--- src/rtl/vip_pkg.sv ---
// Shared types and defaults for the VIP frame-capture slice.
// Holds FSM states, geometry defaults and the stage-1 stream bundle.
package vip_pkg;

    typedef enum logic [1:0] {
        IDLE,
        SYNC,
        ACTIVE
    } cap_state_t;

    localparam int IMG_HDISP       = 640;
    localparam int IMG_VDISP       = 480;
    localparam int HDR_BYTES       = 54;
    localparam int BYTES_PER_PIXEL = 3;

    typedef struct packed {
        logic        clken;
        logic [23:0] data;
        logic        vs_rise;
        logic        vs_fall;
        logic        hr_fall;
    } vip_s1_t;

    function automatic int line_stride(input int hdisp);
        return BYTES_PER_PIXEL * hdisp;
    endfunction

endpackage

--- src/rtl/vip_frame_capture_if.sv ---
// CMOS pixel stream in, frame-buffer write bus out.
// master = stream source / buffer side, slave = capture block.
interface vip_frame_capture_if #(
    parameter int ADDR_W = 20
);
    logic              cmos_vsync;
    logic              cmos_href;
    logic              cmos_clken;
    logic [23:0]       cmos_data;
    logic              wr_en;
    logic [ADDR_W-1:0] wr_addr;
    logic [23:0]       wr_data;

    modport master (
        output cmos_vsync, cmos_href, cmos_clken, cmos_data,
        input  wr_en, wr_addr, wr_data
    );

    modport slave (
        input  cmos_vsync, cmos_href, cmos_clken, cmos_data,
        output wr_en, wr_addr, wr_data
    );
endinterface

--- src/rtl/vip_sync_edge.sv ---
// Stage-1 register of the CMOS stream plus vsync/href edge pulses.
// Edges compare stage 1 against a second delayed copy.
module vip_sync_edge
    import vip_pkg::*;
(
    input  logic        clk,
    input  logic        rst_n,
    input  logic        i_vsync,
    input  logic        i_href,
    input  logic        i_clken,
    input  logic [23:0] i_data,
    output vip_s1_t     o_s1
);

    logic        r_vs;
    logic        r_hr;
    logic        r_ck;
    logic [23:0] r_dat;
    logic        r_vs_d;
    logic        r_hr_d;

    always_ff @(posedge clk or negedge rst_n) begin
        if (!rst_n) begin
            r_vs   <= 1'b0;
            r_hr   <= 1'b0;
            r_ck   <= 1'b0;
            r_dat  <= '0;
            r_vs_d <= 1'b0;
            r_hr_d <= 1'b0;
        end else begin
            r_vs   <= i_vsync;
            r_hr   <= i_href;
            r_ck   <= i_clken;
            r_dat  <= i_data;
            r_vs_d <= r_vs;
            r_hr_d <= r_hr;
        end
    end

    assign o_s1.clken   = r_ck;
    assign o_s1.data    = r_dat;
    assign o_s1.vs_rise = r_vs & ~r_vs_d;
    assign o_s1.vs_fall = ~r_vs & r_vs_d;
    assign o_s1.hr_fall = ~r_hr & r_hr_d;

endmodule

--- src/rtl/vip_frame_capture.sv ---
// Frame capture into a BMP-layout buffer, 3 bytes per pixel.
// Define VIP_CAP_VFLIP_EN for bottom-up (BMP native) row order.
module vip_frame_capture #(
    parameter int IMG_HDISP = vip_pkg::IMG_HDISP,
    parameter int IMG_VDISP = vip_pkg::IMG_VDISP,
    parameter int HDR_BYTES = vip_pkg::HDR_BYTES,
    parameter int ADDR_W    = 20
) (
    input  logic                clk,
    input  logic                rst_n,
    input  logic                capture_en,
    vip_frame_capture_if.slave  bus,
    output logic                busy,
    output logic                frame_done,
    output logic                frame_err,
    output logic [15:0]         frame_cnt
);
    import vip_pkg::*;

    localparam int XW = $clog2(IMG_HDISP + 1);
    localparam int YW = $clog2(IMG_VDISP + 2);
    localparam int STRIDE = line_stride(IMG_HDISP);
    localparam logic [ADDR_W-1:0] A_STRIDE = ADDR_W'(STRIDE);
    localparam logic [ADDR_W-1:0] A_BPP = ADDR_W'(BYTES_PER_PIXEL);
`ifdef VIP_CAP_VFLIP_EN
    localparam logic [ADDR_W-1:0] BASE0 =
        ADDR_W'(HDR_BYTES + STRIDE * (IMG_VDISP - 1));
`else
    localparam logic [ADDR_W-1:0] BASE0 = ADDR_W'(HDR_BYTES);
`endif

    vip_s1_t w_s1;

    vip_sync_edge u_edge (
        .clk     (clk),
        .rst_n   (rst_n),
        .i_vsync (bus.cmos_vsync),
        .i_href  (bus.cmos_href),
        .i_clken (bus.cmos_clken),
        .i_data  (bus.cmos_data),
        .o_s1    (w_s1)
    );

    cap_state_t        r_state, w_state;
    logic [XW-1:0]     r_x, w_x;
    logic [YW-1:0]     r_y, w_y;
    logic [ADDR_W-1:0] r_base, w_base;
    logic [ADDR_W-1:0] r_off, w_off;
    logic              r_err, w_err;
    logic              r_wr_en, w_wr_en;
    logic [ADDR_W-1:0] r_wr_addr, w_wr_addr;
    logic [23:0]       r_wr_data, w_wr_data;
    logic              r_done, w_done;
    logic              r_ferr, w_ferr;
    logic [15:0]       r_cnt, w_cnt;

    always_ff @(posedge clk or negedge rst_n) begin
        if (!rst_n) begin
            r_state   <= IDLE;
            r_x       <= '0;
            r_y       <= '0;
            r_base    <= '0;
            r_off     <= '0;
            r_err     <= 1'b0;
            r_wr_en   <= 1'b0;
            r_wr_addr <= '0;
            r_wr_data <= '0;
            r_done    <= 1'b0;
            r_ferr    <= 1'b0;
            r_cnt     <= '0;
        end else begin
            r_state   <= w_state;
            r_x       <= w_x;
            r_y       <= w_y;
            r_base    <= w_base;
            r_off     <= w_off;
            r_err     <= w_err;
            r_wr_en   <= w_wr_en;
            r_wr_addr <= w_wr_addr;
            r_wr_data <= w_wr_data;
            r_done    <= w_done;
            r_ferr    <= w_ferr;
            r_cnt     <= w_cnt;
        end
    end

    // Pixel, then line end, then frame end: later steps see earlier updates.
    always_comb begin
        w_state   = r_state;
        w_x       = r_x;
        w_y       = r_y;
        w_base    = r_base;
        w_off     = r_off;
        w_err     = r_err;
        w_wr_en   = 1'b0;
        w_wr_addr = r_wr_addr;
        w_wr_data = r_wr_data;
        w_done    = 1'b0;
        w_ferr    = 1'b0;
        w_cnt     = r_cnt;
        unique case (r_state)
            IDLE: begin
                if (w_s1.vs_fall) w_state = SYNC;
            end
            SYNC: begin
                if (w_s1.vs_rise && capture_en) begin
                    w_state = ACTIVE;
                    w_x     = '0;
                    w_y     = '0;
                    w_err   = 1'b0;
                    w_base  = BASE0;
                    w_off   = '0;
                end
            end
            ACTIVE: begin
                if (w_s1.clken) begin
                    if (r_x < XW'(IMG_HDISP) &&
                        r_y < YW'(IMG_VDISP)) begin
                        w_wr_en   = 1'b1;
                        w_wr_addr = r_base + r_off;
                        w_wr_data = w_s1.data;
                        w_x       = r_x + XW'(1);
                        w_off     = r_off + A_BPP;
                    end else begin
                        w_err = 1'b1;
                    end
                end
                if (w_s1.hr_fall) begin
                    if (w_x != XW'(IMG_HDISP)) w_err = 1'b1;
                    if (r_y <= YW'(IMG_VDISP)) w_y = r_y + YW'(1);
                    // Base is dead past the last line; freezing it avoids wrap.
                    if (r_y < YW'(IMG_VDISP - 1)) begin
`ifdef VIP_CAP_VFLIP_EN
                        w_base = r_base - A_STRIDE;
`else
                        w_base = r_base + A_STRIDE;
`endif
                    end
                    w_x   = '0;
                    w_off = '0;
                end
                if (w_s1.vs_fall) begin
                    if (w_y != YW'(IMG_VDISP)) w_err = 1'b1;
                    w_done  = 1'b1;
                    w_ferr  = w_err;
                    w_cnt   = r_cnt + 16'd1;
                    w_state = SYNC;
                end
            end
            default: w_state = IDLE;
        endcase
    end

    assign bus.wr_en   = r_wr_en;
    assign bus.wr_addr = r_wr_addr;
    assign bus.wr_data = r_wr_data;
    assign busy        = (r_state == ACTIVE);
    assign frame_done  = r_done;
    assign frame_err   = r_ferr;
    assign frame_cnt   = r_cnt;

endmodule

--- src/flat_wrapper.sv ---
// flat-port wrapper written by rule: the top's interface ports become plain ports
module vip_frame_capture_flat import vip_pkg::*;
#(
    parameter int IMG_HDISP = vip_pkg::IMG_HDISP,
    parameter int IMG_VDISP = vip_pkg::IMG_VDISP,
    parameter int HDR_BYTES = vip_pkg::HDR_BYTES,
    parameter int ADDR_W    = 20
)
  (clk, rst_n, capture_en, busy, frame_done, frame_err, frame_cnt, bus_cmos_vsync, bus_cmos_href, bus_cmos_clken, bus_cmos_data, bus_wr_en, bus_wr_addr, bus_wr_data);
  vip_frame_capture_if #(.ADDR_W(ADDR_W)) bus_i ();
  input  logic clk;
  input  logic rst_n;
  input  logic capture_en;
  output logic busy;
  output logic frame_done;
  output logic frame_err;
  output logic [15:0] frame_cnt;
  input wire logic [$bits(bus_i.cmos_vsync)-1:0] bus_cmos_vsync;
  input wire logic [$bits(bus_i.cmos_href)-1:0] bus_cmos_href;
  input wire logic [$bits(bus_i.cmos_clken)-1:0] bus_cmos_clken;
  input wire logic [$bits(bus_i.cmos_data)-1:0] bus_cmos_data;
  output wire logic [$bits(bus_i.wr_en)-1:0] bus_wr_en;
  output wire logic [$bits(bus_i.wr_addr)-1:0] bus_wr_addr;
  output wire logic [$bits(bus_i.wr_data)-1:0] bus_wr_data;
  assign bus_i.cmos_vsync = bus_cmos_vsync;
  assign bus_i.cmos_href = bus_cmos_href;
  assign bus_i.cmos_clken = bus_cmos_clken;
  assign bus_i.cmos_data = bus_cmos_data;
  assign bus_wr_en = bus_i.wr_en;
  assign bus_wr_addr = bus_i.wr_addr;
  assign bus_wr_data = bus_i.wr_data;
  vip_frame_capture #(.IMG_HDISP(IMG_HDISP), .IMG_VDISP(IMG_VDISP), .HDR_BYTES(HDR_BYTES), .ADDR_W(ADDR_W)) u_core (.clk(clk), .rst_n(rst_n), .capture_en(capture_en), .bus(bus_i), .busy(busy), .frame_done(frame_done), .frame_err(frame_err), .frame_cnt(frame_cnt));
endmodule
--- config.mk ---
export PLATFORM = ihp-sg13g2
export DESIGN_NAME = vip_frame_capture_flat
export DESIGN_NICKNAME = d
export VERILOG_FILES = /design/src/rtl/vip_pkg.sv /design/src/rtl/vip_frame_capture_if.sv /design/src/rtl/vip_sync_edge.sv /design/src/rtl/vip_frame_capture.sv /design/src/flat_wrapper.sv
export SDC_FILE = /design/constraint.sdc
export NUM_CORES = 1
export LEC_CHECK = 0
export ABC_AREA = 0
export BUFFER_PORTS_ARGS = -buffer_cell sg13g2_buf_2
export CAP_MARGIN = 0
export CORE_MARGIN = 20
export CORE_UTILIZATION = 55
export CTS_CLUSTER_DIAMETER = 150
export DETAILED_ROUTE_END_ITERATION = 6
export MAX_ROUTING_LAYER = Metal4
export PLACE_DENSITY = 0.86
export SYNTH_ARGS = -nofsm -noshare
export SYNTH_HDL_FRONTEND = slang
export SYNTH_SLANG_ARGS = --single-unit
--- constraint.sdc ---
create_clock -name clk -period 4.6 [get_ports clk]
set_input_delay 0.46 -clock clk [delete_from_list [all_inputs] [get_ports clk]]
set_output_delay 0.46 -clock clk [all_outputs]
set_load 0.02 [all_outputs]
==> metrics.cfg, run 1 <==
[routing]
wl_per_cell_um = 29.5
drc_errors = 0
dr.pass1.iters = 5
vias = 5324
drtAntennaViolNets = 0
drtIter0Drc = 364
wirelength_mm = 24.2
viasPerCell = 6.50

[floorplanning]
start_util = 0.562
die_area_mm2 = 0.0363
rows = 39
ios = 94
fp.dieH_um = 190
die_x_um = 190
core_region_area_mm2 = 0.0221
nWellTaps = 0

[global_routing]
grt.overflow.total = 0
antenna_found_initial = 0
grt_max_degree = 17
grt-busiest-layer = Metal2
grt.metal4_usage = 0.000618
grt.total_usage = 0.124
grt_pass1_wl_mm = 37.4
grt_pass1_vias = 5239
metal3_usage = 0.123
metal2_usage = 0.248

[status]
violations = fanout limit
outcome = finished, violations left

[synth]
ys_warn_count = 1
ys_seq_area_frac = 0.582
yosysUniqueCellTypes = 36
synth_area_mm2 = 0.0125
postSynthCellCount = 665
synth_fp_nets = 695
yosys.area.top_type = dfrbpq_1
ys.flop_type = dfrbpq_1
synth_area_per_cell_um2 = 18.7
netlist.area_leader.share = 0.582
synth-seq-cells = 148
synth.area.top_cells = dfrbpq_1 58%, xnor2_1 5.7%, o21ai_1 5.0%, mux2_1 4.4%, nor2_1 4.3%

[clocking]
htreeDepth = 5
clk_pin_slew_worst_paths_ns = 0.03
clockBufferDepth = 3
post_cts_resized = 0
clk_latency_ns = 0.38
postCtsHoldBufs = 0
cts_setup_buffers = 0
cts.sinks = 148
cts_buffers = 49
cts_tree = done
clock_tree.root_cell = buf_8

[sta]
rsz0062_at_grt = false
whs_ns = 0.170
fin_crit_sh = 0.472
hold_viol = 0
setup_viol = 0
finalSetupTns_ns = 0
worst_slack_ns = 2.43
fin_crit_ns = 2.17
skew_ns = 0.0207
worstMarginPinSlew_ns = 0.340
drv_fanout = 1
fmax_ghz = 0.460
slew-limit-headroom = 0.864
drv_slew = 0

[cells_and_area]
post-route-util = 0.669
drive_above_1_share = 0.188
n_fill_cell = 928
seq_area_mm2 = 0.00725
antenna_cells = 0
finalNetCount = 839
area.growth.synth_to_final_pct = 18.9
multi_input_area_mm2 = 0.00464

[place]
io_buffers = 93
gp_congestion = 0.691
dp_hpwl_mm = 16.9
pre_cts_ws_ns = 2.45

[critical_path]
cp_slowest_cell = nand3_1
cpMostUsedCell = nor3_2
crit_required_ns = 4.84
startpoint_type = flop
slowest_delay_ns = 0.24
path_cells = o21ai_1 > and3_2 > nand2_2 > inv_8 > nor3_2 > nor4_2 > nand3_1 > nor3_2 > and2_1 > nand4_1 > xor2_1 > nor2_2
path_class = reg -> reg
cp_max_fo = 8
cp.arrival_ns = 2.41
crit_path_end_kind = flop

[min_path]
worstHoldPathType = in -> reg

[run]
cap_violations = 0

[power]
powerDensity_mw_per_mm2 = 279
p_leak_nw = 587
ir_drop_mv = 2.16

-- cells by family (layout without fill, tap and decap cells) --
group,count (synthesis),after routing,synth area share
buffers and inverters,73,227,0.0453
AND/OR/NAND/NOR,225,225,0.156
flip-flops,148,148,0.582
AO/OA/AOI/OAI,122,122,0.0948
XOR/XNOR,67,67,0.0781
multiplexers,30,30,0.0437
-- where the power goes --
part / switching, mW / total [mW] / internal (mW)
Combinational: 0.278 / 0.485 / 0.207
Sequential: 0.114 / 2.14 / 2.02
Clock: 0.468 / 1.51 / 1.04
-- area by class of cell --
class,instances,area share
clock buffers,49,0.102
clock inverters,12,0.00441
inverters,22,0.00907
multi-input cells,444,0.313
flip-flops and latches,148,0.490
repair buffers,144,0.0820
-- layout by cell type (no fill, tap or decap), types with 4 or more instances in the layout --
master	count
nor4_1	5
xor2_1	18
a22oi_1	7
nand2b_1	5
and3_1	4
nand3_1	25
a221oi_1	6
o21ai_1	68
nand2_1	52
nor3_1	6
buf_16	16
inv_1	32
or2_1	6
a21oi_1	33
buf_8	33
dfrbpq_1	148
nand4_1	8
and4_1	6
a21o_1	8
buf_2	93
nor2_1	73
nor2_2	4
buf_1	51
xnor2_1	49
and2_1	19
mux2_1	30
-- sequential cells by signal (all words and copies together), names as in the netlist, 2 cells and up --
name                 count
u_core.bus.wr_data      24
u_core.u_edge.r_dat     24
u_core.bus.wr_addr      20
u_core.r_off            20
u_core.frame_cnt        16
u_core.r_base           14
u_core.r_x              10
u_core.r_y               9
u_core.r_state           2
-- routing by layer --
metal | routed length (um) | up-vias
Metal1 | - | 2647
Metal2 | 13100 | 2470
Metal3 | 9860 | 207
Metal4 | 1230 | 0
Metal5 | 0 | -
-- Yosys cell counts, types with 2 or more instances --
master,instances
inv_1,20
and4_1,6
buf_2,2
xor2_1,18
and3_1,4
a221oi_1,6
nor2_1,73
nor2_2,4
a21o_1,8
nand2_1,52
a21oi_1,33
nor3_2,2
nand2b_1,5
mux2_1,30
xnor2_1,49
nor2b_1,3
buf_1,45
nand4_1,8
nor4_1,5
nor3_1,6
nand3b_1,2
dfrbpq_1,148
buf_8,3
nand3_1,25
or2_1,6
a22oi_1,7
and2_1,19
o21ai_1,68
-- worst max-delay path: cells and delay by family (launching register included) --
family | cells | cell delay (ns)
AOI/OAI and AO/OA | 1 | 0.16
DFF | 1 | 0.23
buffers and inverters | 1 | 0.06
xor gates and xnor gates | 1 | 0.13
and+or+nand+nor | 9 | 1.48
-- metrics by stage --
stage	instances	cell area, um^2	power [mW]
detailed placement	758	13200	2.62
CTS	819	14800	4.14
finish	819	14800	4.13
global placement	758	13200	2.59
floorplan	665	12500	2.42
global route	819	14800	4.25
-- final timing paths --
check / cells after the start / to / slack [ns] / from
worst max-delay path: 12 / u_core.r_off[17] / 2.43 / u_core.r_x[7]
worst min-delay path: 1 / u_core.u_edge.r_dat[13] / 0.17 / bus_cmos_data[13]
worst max register to register: 12 / u_core.r_off[17] / 2.43 / u_core.r_x[7]
worst min register to register: 0 / u_core.u_edge.r_hr_d / 0.22 / u_core.u_edge.r_hr
max in group asynchronous: 6 / u_core.r_x[5] / 3.13 / rst_n
min in group asynchronous: 1 / u_core.bus.wr_data[12] / 0.30 / rst_n
Note: power is estimated with default switching activity, not from simulation.
==> run 2, diff against run 1 <==
--- a/config.mk
+++ b/config.mk
@@ -5,7 +5,7 @@
 export SDC_FILE = /design/constraint.sdc
 export NUM_CORES = 1
 export LEC_CHECK = 0
-export ABC_AREA = 0
+export ABC_AREA = 1
 export BUFFER_PORTS_ARGS = -buffer_cell sg13g2_buf_2
 export CAP_MARGIN = 0
 export CORE_MARGIN = 20
==> constraint.sdc (replaced) <==
create_clock -name clk -period 2 [get_ports clk]
set_input_delay 0.2 -clock clk [delete_from_list [all_inputs] [get_ports clk]]
set_output_delay 0.2 -clock clk [all_outputs]
set_load 0.02 [all_outputs]
==> metrics.cfg, run 2 <==
[synth]
yosysUniqueCellTypes = 28
synth_area_per_cell_um2 = 17.3
synth_fp_nets = 740
ys.flop_type = dfrbpq_1
ys_seq_area_frac = 0.592
yosys.area.top_type = dfrbpq_1
ys_warn_count = 1
muxShareOfSynthArea = 0.0356
synthSimpleGateAreaFrac = 0.203
yosys.cell_count.top_type = dfrbpq_1
synth_area_mm2 = 0.0122
synth.area.top_cells = dfrbpq_1 59%, nand2_1 7.5%, inv_1 4.1%, nor2_1 3.9%, xnor2_1 3.7%
synth_xor_area_frac = 0.0486
postSynthCellCount = 710
synth-compound-area-share = 0.0650
synth_comb_area_leader = simple AND/OR/NAND/NOR gates
netlist.area_leader.share = 0.592
synthTopCellsByCount = 148 x dfrbpq_1, 126 x nand2_1, 93 x inv_1, 66 x nor2_1, 41 x a21oi_1
synth-seq-cells = 148

[place]
placed_area_mm2 = 0.0135
io_buffers = 93
placed_cells = 855
gp_congestion = 0.660
dp_hpwl_mm = 15.5

[critical_path]
slowest_delay_ns = 0.19
path_class = reg -> reg
crit_required_ns = 2.25
cp_slowest_cell = dfrbpq_2
cpMostUsedCell = nor2_2
path_cells = buf_2 > nor2b_2 > nor2b_2 > nor2_2 > nor2_2 > nor2_2 > nor3_2 > nand2_2 > nor2_2 > nand2_2 > nor2b_2 > nand2_2 > nor2_2 > nand2_2 > nor2_2 > nand2_2 > nor2_2 > nand2_2 > nor2_2 > nand3_1 > nand2_1 > nor2_1
cp_max_fo = 5
crit_path_end_kind = flop
cp.arrival_ns = 2.27
startpoint_type = flop

[floorplanning]
start_util = 0.573
die_area_mm2 = 0.0358
nWellTaps = 0
fp.dieH_um = 189
rows = 38
core_region_area_mm2 = 0.0214
die_x_um = 189
ios = 94

[global_routing]
grt.total_usage = 0.123
grt_max_degree = 17
grt_pass1_vias = 5642
grt.overflow.total = 0
grt_pass1_wl_mm = 37.1
antenna_found_initial = 0

[clocking]
clk_pin_slew_worst_paths_ns = 0.02
clockBufferDepth = 3
clock_tree.root_cell = buf_8
cts_tree = done
cts.sinks = 148
cts_buffers = 49
clk_latency_ns = 0.37
htreeDepth = 5

[sta]
slew-limit-headroom = 0.906
worst_slack_ns = -0.0149
drv_fanout = 1
hold_viol = 0
worstMarginPinSlew_ns = 0.236
skew_ns = 0.00966
fin_crit_ns = 2.01
fin_crit_sh = 1.01
rsz0062_at_grt = true
setup_viol = 3
fmax_ghz = 0.496
drv_slew = 0

[power]
powerDensity_mw_per_mm2 = 662
p_leak_nw = 487
ir_drop_mv = 7.43

[cells_and_area]
n_fill_cell = 865
finalNetCount = 980
drive_above_1_share = 0.219
stdcell_area_mm2 = 0.0157
final_common_cell = dfrbpq_1
antenna_cells = 0
area.growth.synth_to_final_pct = 28.3
final_cell_mix = 144 x dfrbpq_1, 115 x nand2_1, 104 x inv_1
layout.cells.non_filler = 960

[routing]
wl_per_cell_um = 24.7
vias = 5522
dr.pass1.iters = 5
drc_errors = 0
viasPerCell = 5.75
wirelength_mm = 23.7
drtAntennaViolNets = 0
drtIter0Drc = 256

[min_path]
worstHoldPathType = in -> reg

[run]
cap_violations = 0

[status]
violations = fanout limit, setup timing
outcome = finished, violations left

## run 2: cell types whose count changed after synthesis, moves of 17 or more
cell / previous run / this run
and2_1: 19 / 2
inv_1: 20 / 93
nand2_1: 52 / 126
xnor2_1: 49 / 31
nor3_1: 6 / 24
o21ai_1: 68 / 37
buf_1: 45 / 13
## run 2: cells by family (layout without fill, tap and decap cells)
family | Yosys count | in the layout
flops | 148 | 148
compound gates | 85 | 85
buf+inv | 110 | 360
simple gates | 302 | 302
xor+xnor | 41 | 41
mux | 24 | 24
## run 2: worst paths after layout
path	startpoint	end	slack [ns]	cells after the start
min	capture_en	u_core.r_state[0]	0.10	4
min in group asynchronous	rst_n	u_core.r_base[17]	0.22	2
min reg2reg	u_core.u_edge.r_vs	u_core.u_edge.r_vs_d	0.21	0
max reg2reg	u_core.r_state[0]	u_core.r_off[16]	-0.01	22
max	u_core.r_state[0]	u_core.r_off[16]	-0.01	22
max in group asynchronous	rst_n	u_core.u_edge.r_dat[22]	1.26	4
## run 2: power by group
| part | switching [mW] | internal [mW] |
|---|---|---|
| clock | 1.06 | 2.39 |
| combinational | 1.00 | 0.721 |
| sequential | 0.296 | 4.94 |
## run 2: stage by stage
step	setup TNS (ns)	power, mW	utilization	setup WS [ns]	hold WS (ns)
after global routing	-1.09	10.8	0.735	-0.200	0.100
after floorplan	0	6.19	-	0.0263	0.201
after CTS	0	10.3	0.725	0.00620	0.0883
after global placement	0	6.78	0.630	0.00689	0.206
final	-0.0254	10.4	0.735	-0.0149	0.102
after detailed placement	-0.111	6.83	0.630	-0.0819	0.211
## run 2: area by class of cell
| type | instances | area, um^2 | share of cell area |
|---|---|---|---|
| inverters | 95 | 550 | 0.0350 |
| flip-flops and latches | 148 | 7260 | 0.462 |
| clock inverters | 12 | 65.3 | 0.00416 |
| clock buffers | 49 | 1500 | 0.0957 |
| repair buffers | 204 | 1930 | 0.123 |
| multi-input cells | 452 | 4410 | 0.281 |
## run 2: metal layers
| layer | vias to the layer above | track usage | part of all wire | wire [um] |
|---|---|---|---|---|
| Metal2 | 2544 | 0.232 | 0.55 | 13100 |
| Metal4 | 0 | 0 | 0.022 | 533 |
| Metal1 | 2871 | - | - | - |
| Metal5 | - | - | 0 | 0 |
| Metal3 | 107 | 0.134 | 0.43 | 10100 |
## run 2: worst max-delay path: cells and delay by family (launching register included)
kind	cells	cell delay [ns]
buffers and inverters	1	0.08
and+or+nand+nor	21	1.65
DFF	1	0.19
## run 2: repair_timing
item                                   CTS  global route
setup buffers                            0            17
resized for setup                        5            31
pin swaps                                0            12
hold buffers                            27             0
endpoints found under the hold margin   27             0
setup endpoints to repair                6            17
==> run 3, diff against run 2 <==
--- a/config.mk
+++ b/config.mk
@@ -12,8 +12,10 @@
 export CORE_UTILIZATION = 55
 export CTS_CLUSTER_DIAMETER = 150
 export DETAILED_ROUTE_END_ITERATION = 6
+export GPL_ROUTABILITY_DRIVEN = 0
 export MAX_ROUTING_LAYER = Metal4
 export PLACE_DENSITY = 0.86
 export SYNTH_ARGS = -nofsm -noshare
 export SYNTH_HDL_FRONTEND = slang
 export SYNTH_SLANG_ARGS = --single-unit
+export TNS_END_PERCENT = 5
==> metrics.cfg, run 3 (synthesis gave the netlist of run 2 again) <==
[clocking]
cts_tree = done
cts.sinks = 148
cts_buffers = 49
clk_pin_slew_worst_paths_ns = 0.02
clockBufferDepth = 3
clock_tree.root_cell = buf_8
htreeDepth = 5
clk_latency_ns = 0.37

[cells_and_area]
drive_above_1_share = 0.226
final_cell_mix = 144 x dfrbpq_1, 110 x nand2_1, 104 x inv_1
n_fill_cell = 858
layout.cells.non_filler = 953
finalNetCount = 973
antenna_cells = 0
final_common_cell = dfrbpq_1
area.growth.synth_to_final_pct = 28.0

[sta]
setup_viol = 2
fin_crit_sh = 1.01
drv_fanout = 1
hold_viol = 0
rsz0062_at_grt = true
fmax_ghz = 0.497
fin_crit_ns = 2.01
drv_slew = 0
whs_ns = 0.104
worstMarginPinSlew_ns = 0.236
worst_slack_ns = -0.0129
skew_ns = 0.00858
slew-limit-headroom = 0.906

[routing]
drtIter0Drc = 276
dr.pass1.iters = 4
wirelength_mm = 23.7
dr_wl_metal4_um = 572
metal2_length_mm = 13.1
wl_per_cell_um = 24.9
vias = 5513
wl_metal3_mm = 10.1
viasPerCell = 5.78
drtAntennaViolNets = 0
drc_errors = 0

[floorplanning]
fp.dieH_um = 189
ios = 94
die_x_um = 189
core_region_area_mm2 = 0.0214
nWellTaps = 0
start_util = 0.573
rows = 38
die_area_mm2 = 0.0358

[global_routing]
grt.total_usage = 0.123
antenna_found_initial = 0
grt.overflow.total = 0
grt_max_degree = 17
grt_pass1_wl_mm = 37.1
grt_pass1_vias = 5642

[critical_path]
cp.arrival_ns = 2.26
crit_start = u_core.r_state[0]
crit_path_end_kind = flop
crit_path_end = u_core.r_off[16]
ff2ff_path_depth = 22
r2r_slack_ns = -0.01
r2r-end = u_core.r_off[16]
cp_max_fo = 5
crit_required_ns = 2.25
r2r-start = u_core.r_state[0]
path_class = reg -> reg
startpoint_type = flop

[power]
ir_drop_mv = 6.68
powerDensity_mw_per_mm2 = 663
p_leak_nw = 492

[status]
outcome = finished, violations left
violations = fanout limit, setup timing

[place]
placed_cells = 855
dp_hpwl_mm = 15.5
io_buffers = 93

[min_path]
worstHoldPathType = in -> reg

[run]
cap_violations = 0

-- run 3: worst min path at each step --
stage,slack (ns),start,cells after the start,to
2_1_floorplan,0.20,u_core.u_edge.r_vs,0,u_core.u_edge.r_vs_d
3_3_place_gp,0.21,u_core.u_edge.r_vs,0,u_core.u_edge.r_vs_d
3_5_place_dp,0.21,u_core.u_edge.r_vs,0,u_core.u_edge.r_vs_d
4_1_cts,0.09,capture_en,4,u_core.r_state[0]
5_1_grt,0.10,capture_en,4,u_core.r_state[0]
6_report,0.10,capture_en,4,u_core.r_state[0]
-- run 3: routing by layer --
layer | up-vias | share of wire | track usage
Metal1 | 2864 | - | -
Metal2 | 2549 | 0.55 | 0.232
Metal3 | 100 | 0.42 | 0.134
Metal4 | 0 | 0.024 | 0
Metal5 | - | 0 | -
-- run 3: critical path, stage by stage, from the launching register on --
cell      delay [ns]
dfrbpq_2        0.19
buf_2           0.08
nor2b_2         0.10
nor2b_2         0.15
nor2_2          0.06
nor2_2          0.09
nor2_2          0.06
nor3_2          0.12
nand2_2         0.08
nor2_2          0.08
nand2_2         0.06
nor2b_2         0.07
nand2_2         0.06
nor2_2          0.08
nand2_2         0.06
nor2_2          0.08
nand2_2         0.07
nor2_2          0.09
nand2_2         0.06
nor2_2          0.10
nand3_1         0.09
nand2_1         0.05
nor2_1          0.03
-- run 3: repair_timing --
action | 4_1_cts | 5_1_grt
endpoints found under the hold margin | 27 | 0
resized for setup | 5 | 35
hold buffers | 27 | 0
setup endpoints to repair | 6 | 17
setup buffers | 0 | 10
pin swaps | 0 | 11
gates cloned | 0 | 0
-- run 3: stage by stage --
stage               TNS [ns]  worst slack [ns]  power [mW]   util  cell area, um^2
finish               -0.0171           -0.0129        10.4  0.733            15700
floorplan                  0            0.0263        6.19      -            12200
global placement           0           0.00689        6.78  0.630            13500
global route           -1.09            -0.211        10.8  0.733            15700
detailed placement    -0.111           -0.0819        6.83  0.630            13500
CTS                        0           0.00620        10.3  0.725            15500
-- run 3: final cells by class --
class / count / area, um^2 / area share
clock buffers: 49 / 1500 / 0.0959
clock inverters: 12 / 65.3 / 0.00417
inverters: 95 / 550 / 0.0351
multi-input cells: 452 / 4430 / 0.282
flip-flops and latches: 148 / 7260 / 0.463
repair buffers: 197 / 1870 / 0.119
-- run 3: power by group --
part	switching [mW]	internal, mW
logic	1.00	0.710
registers	0.297	4.94
clock network	1.06	2.39
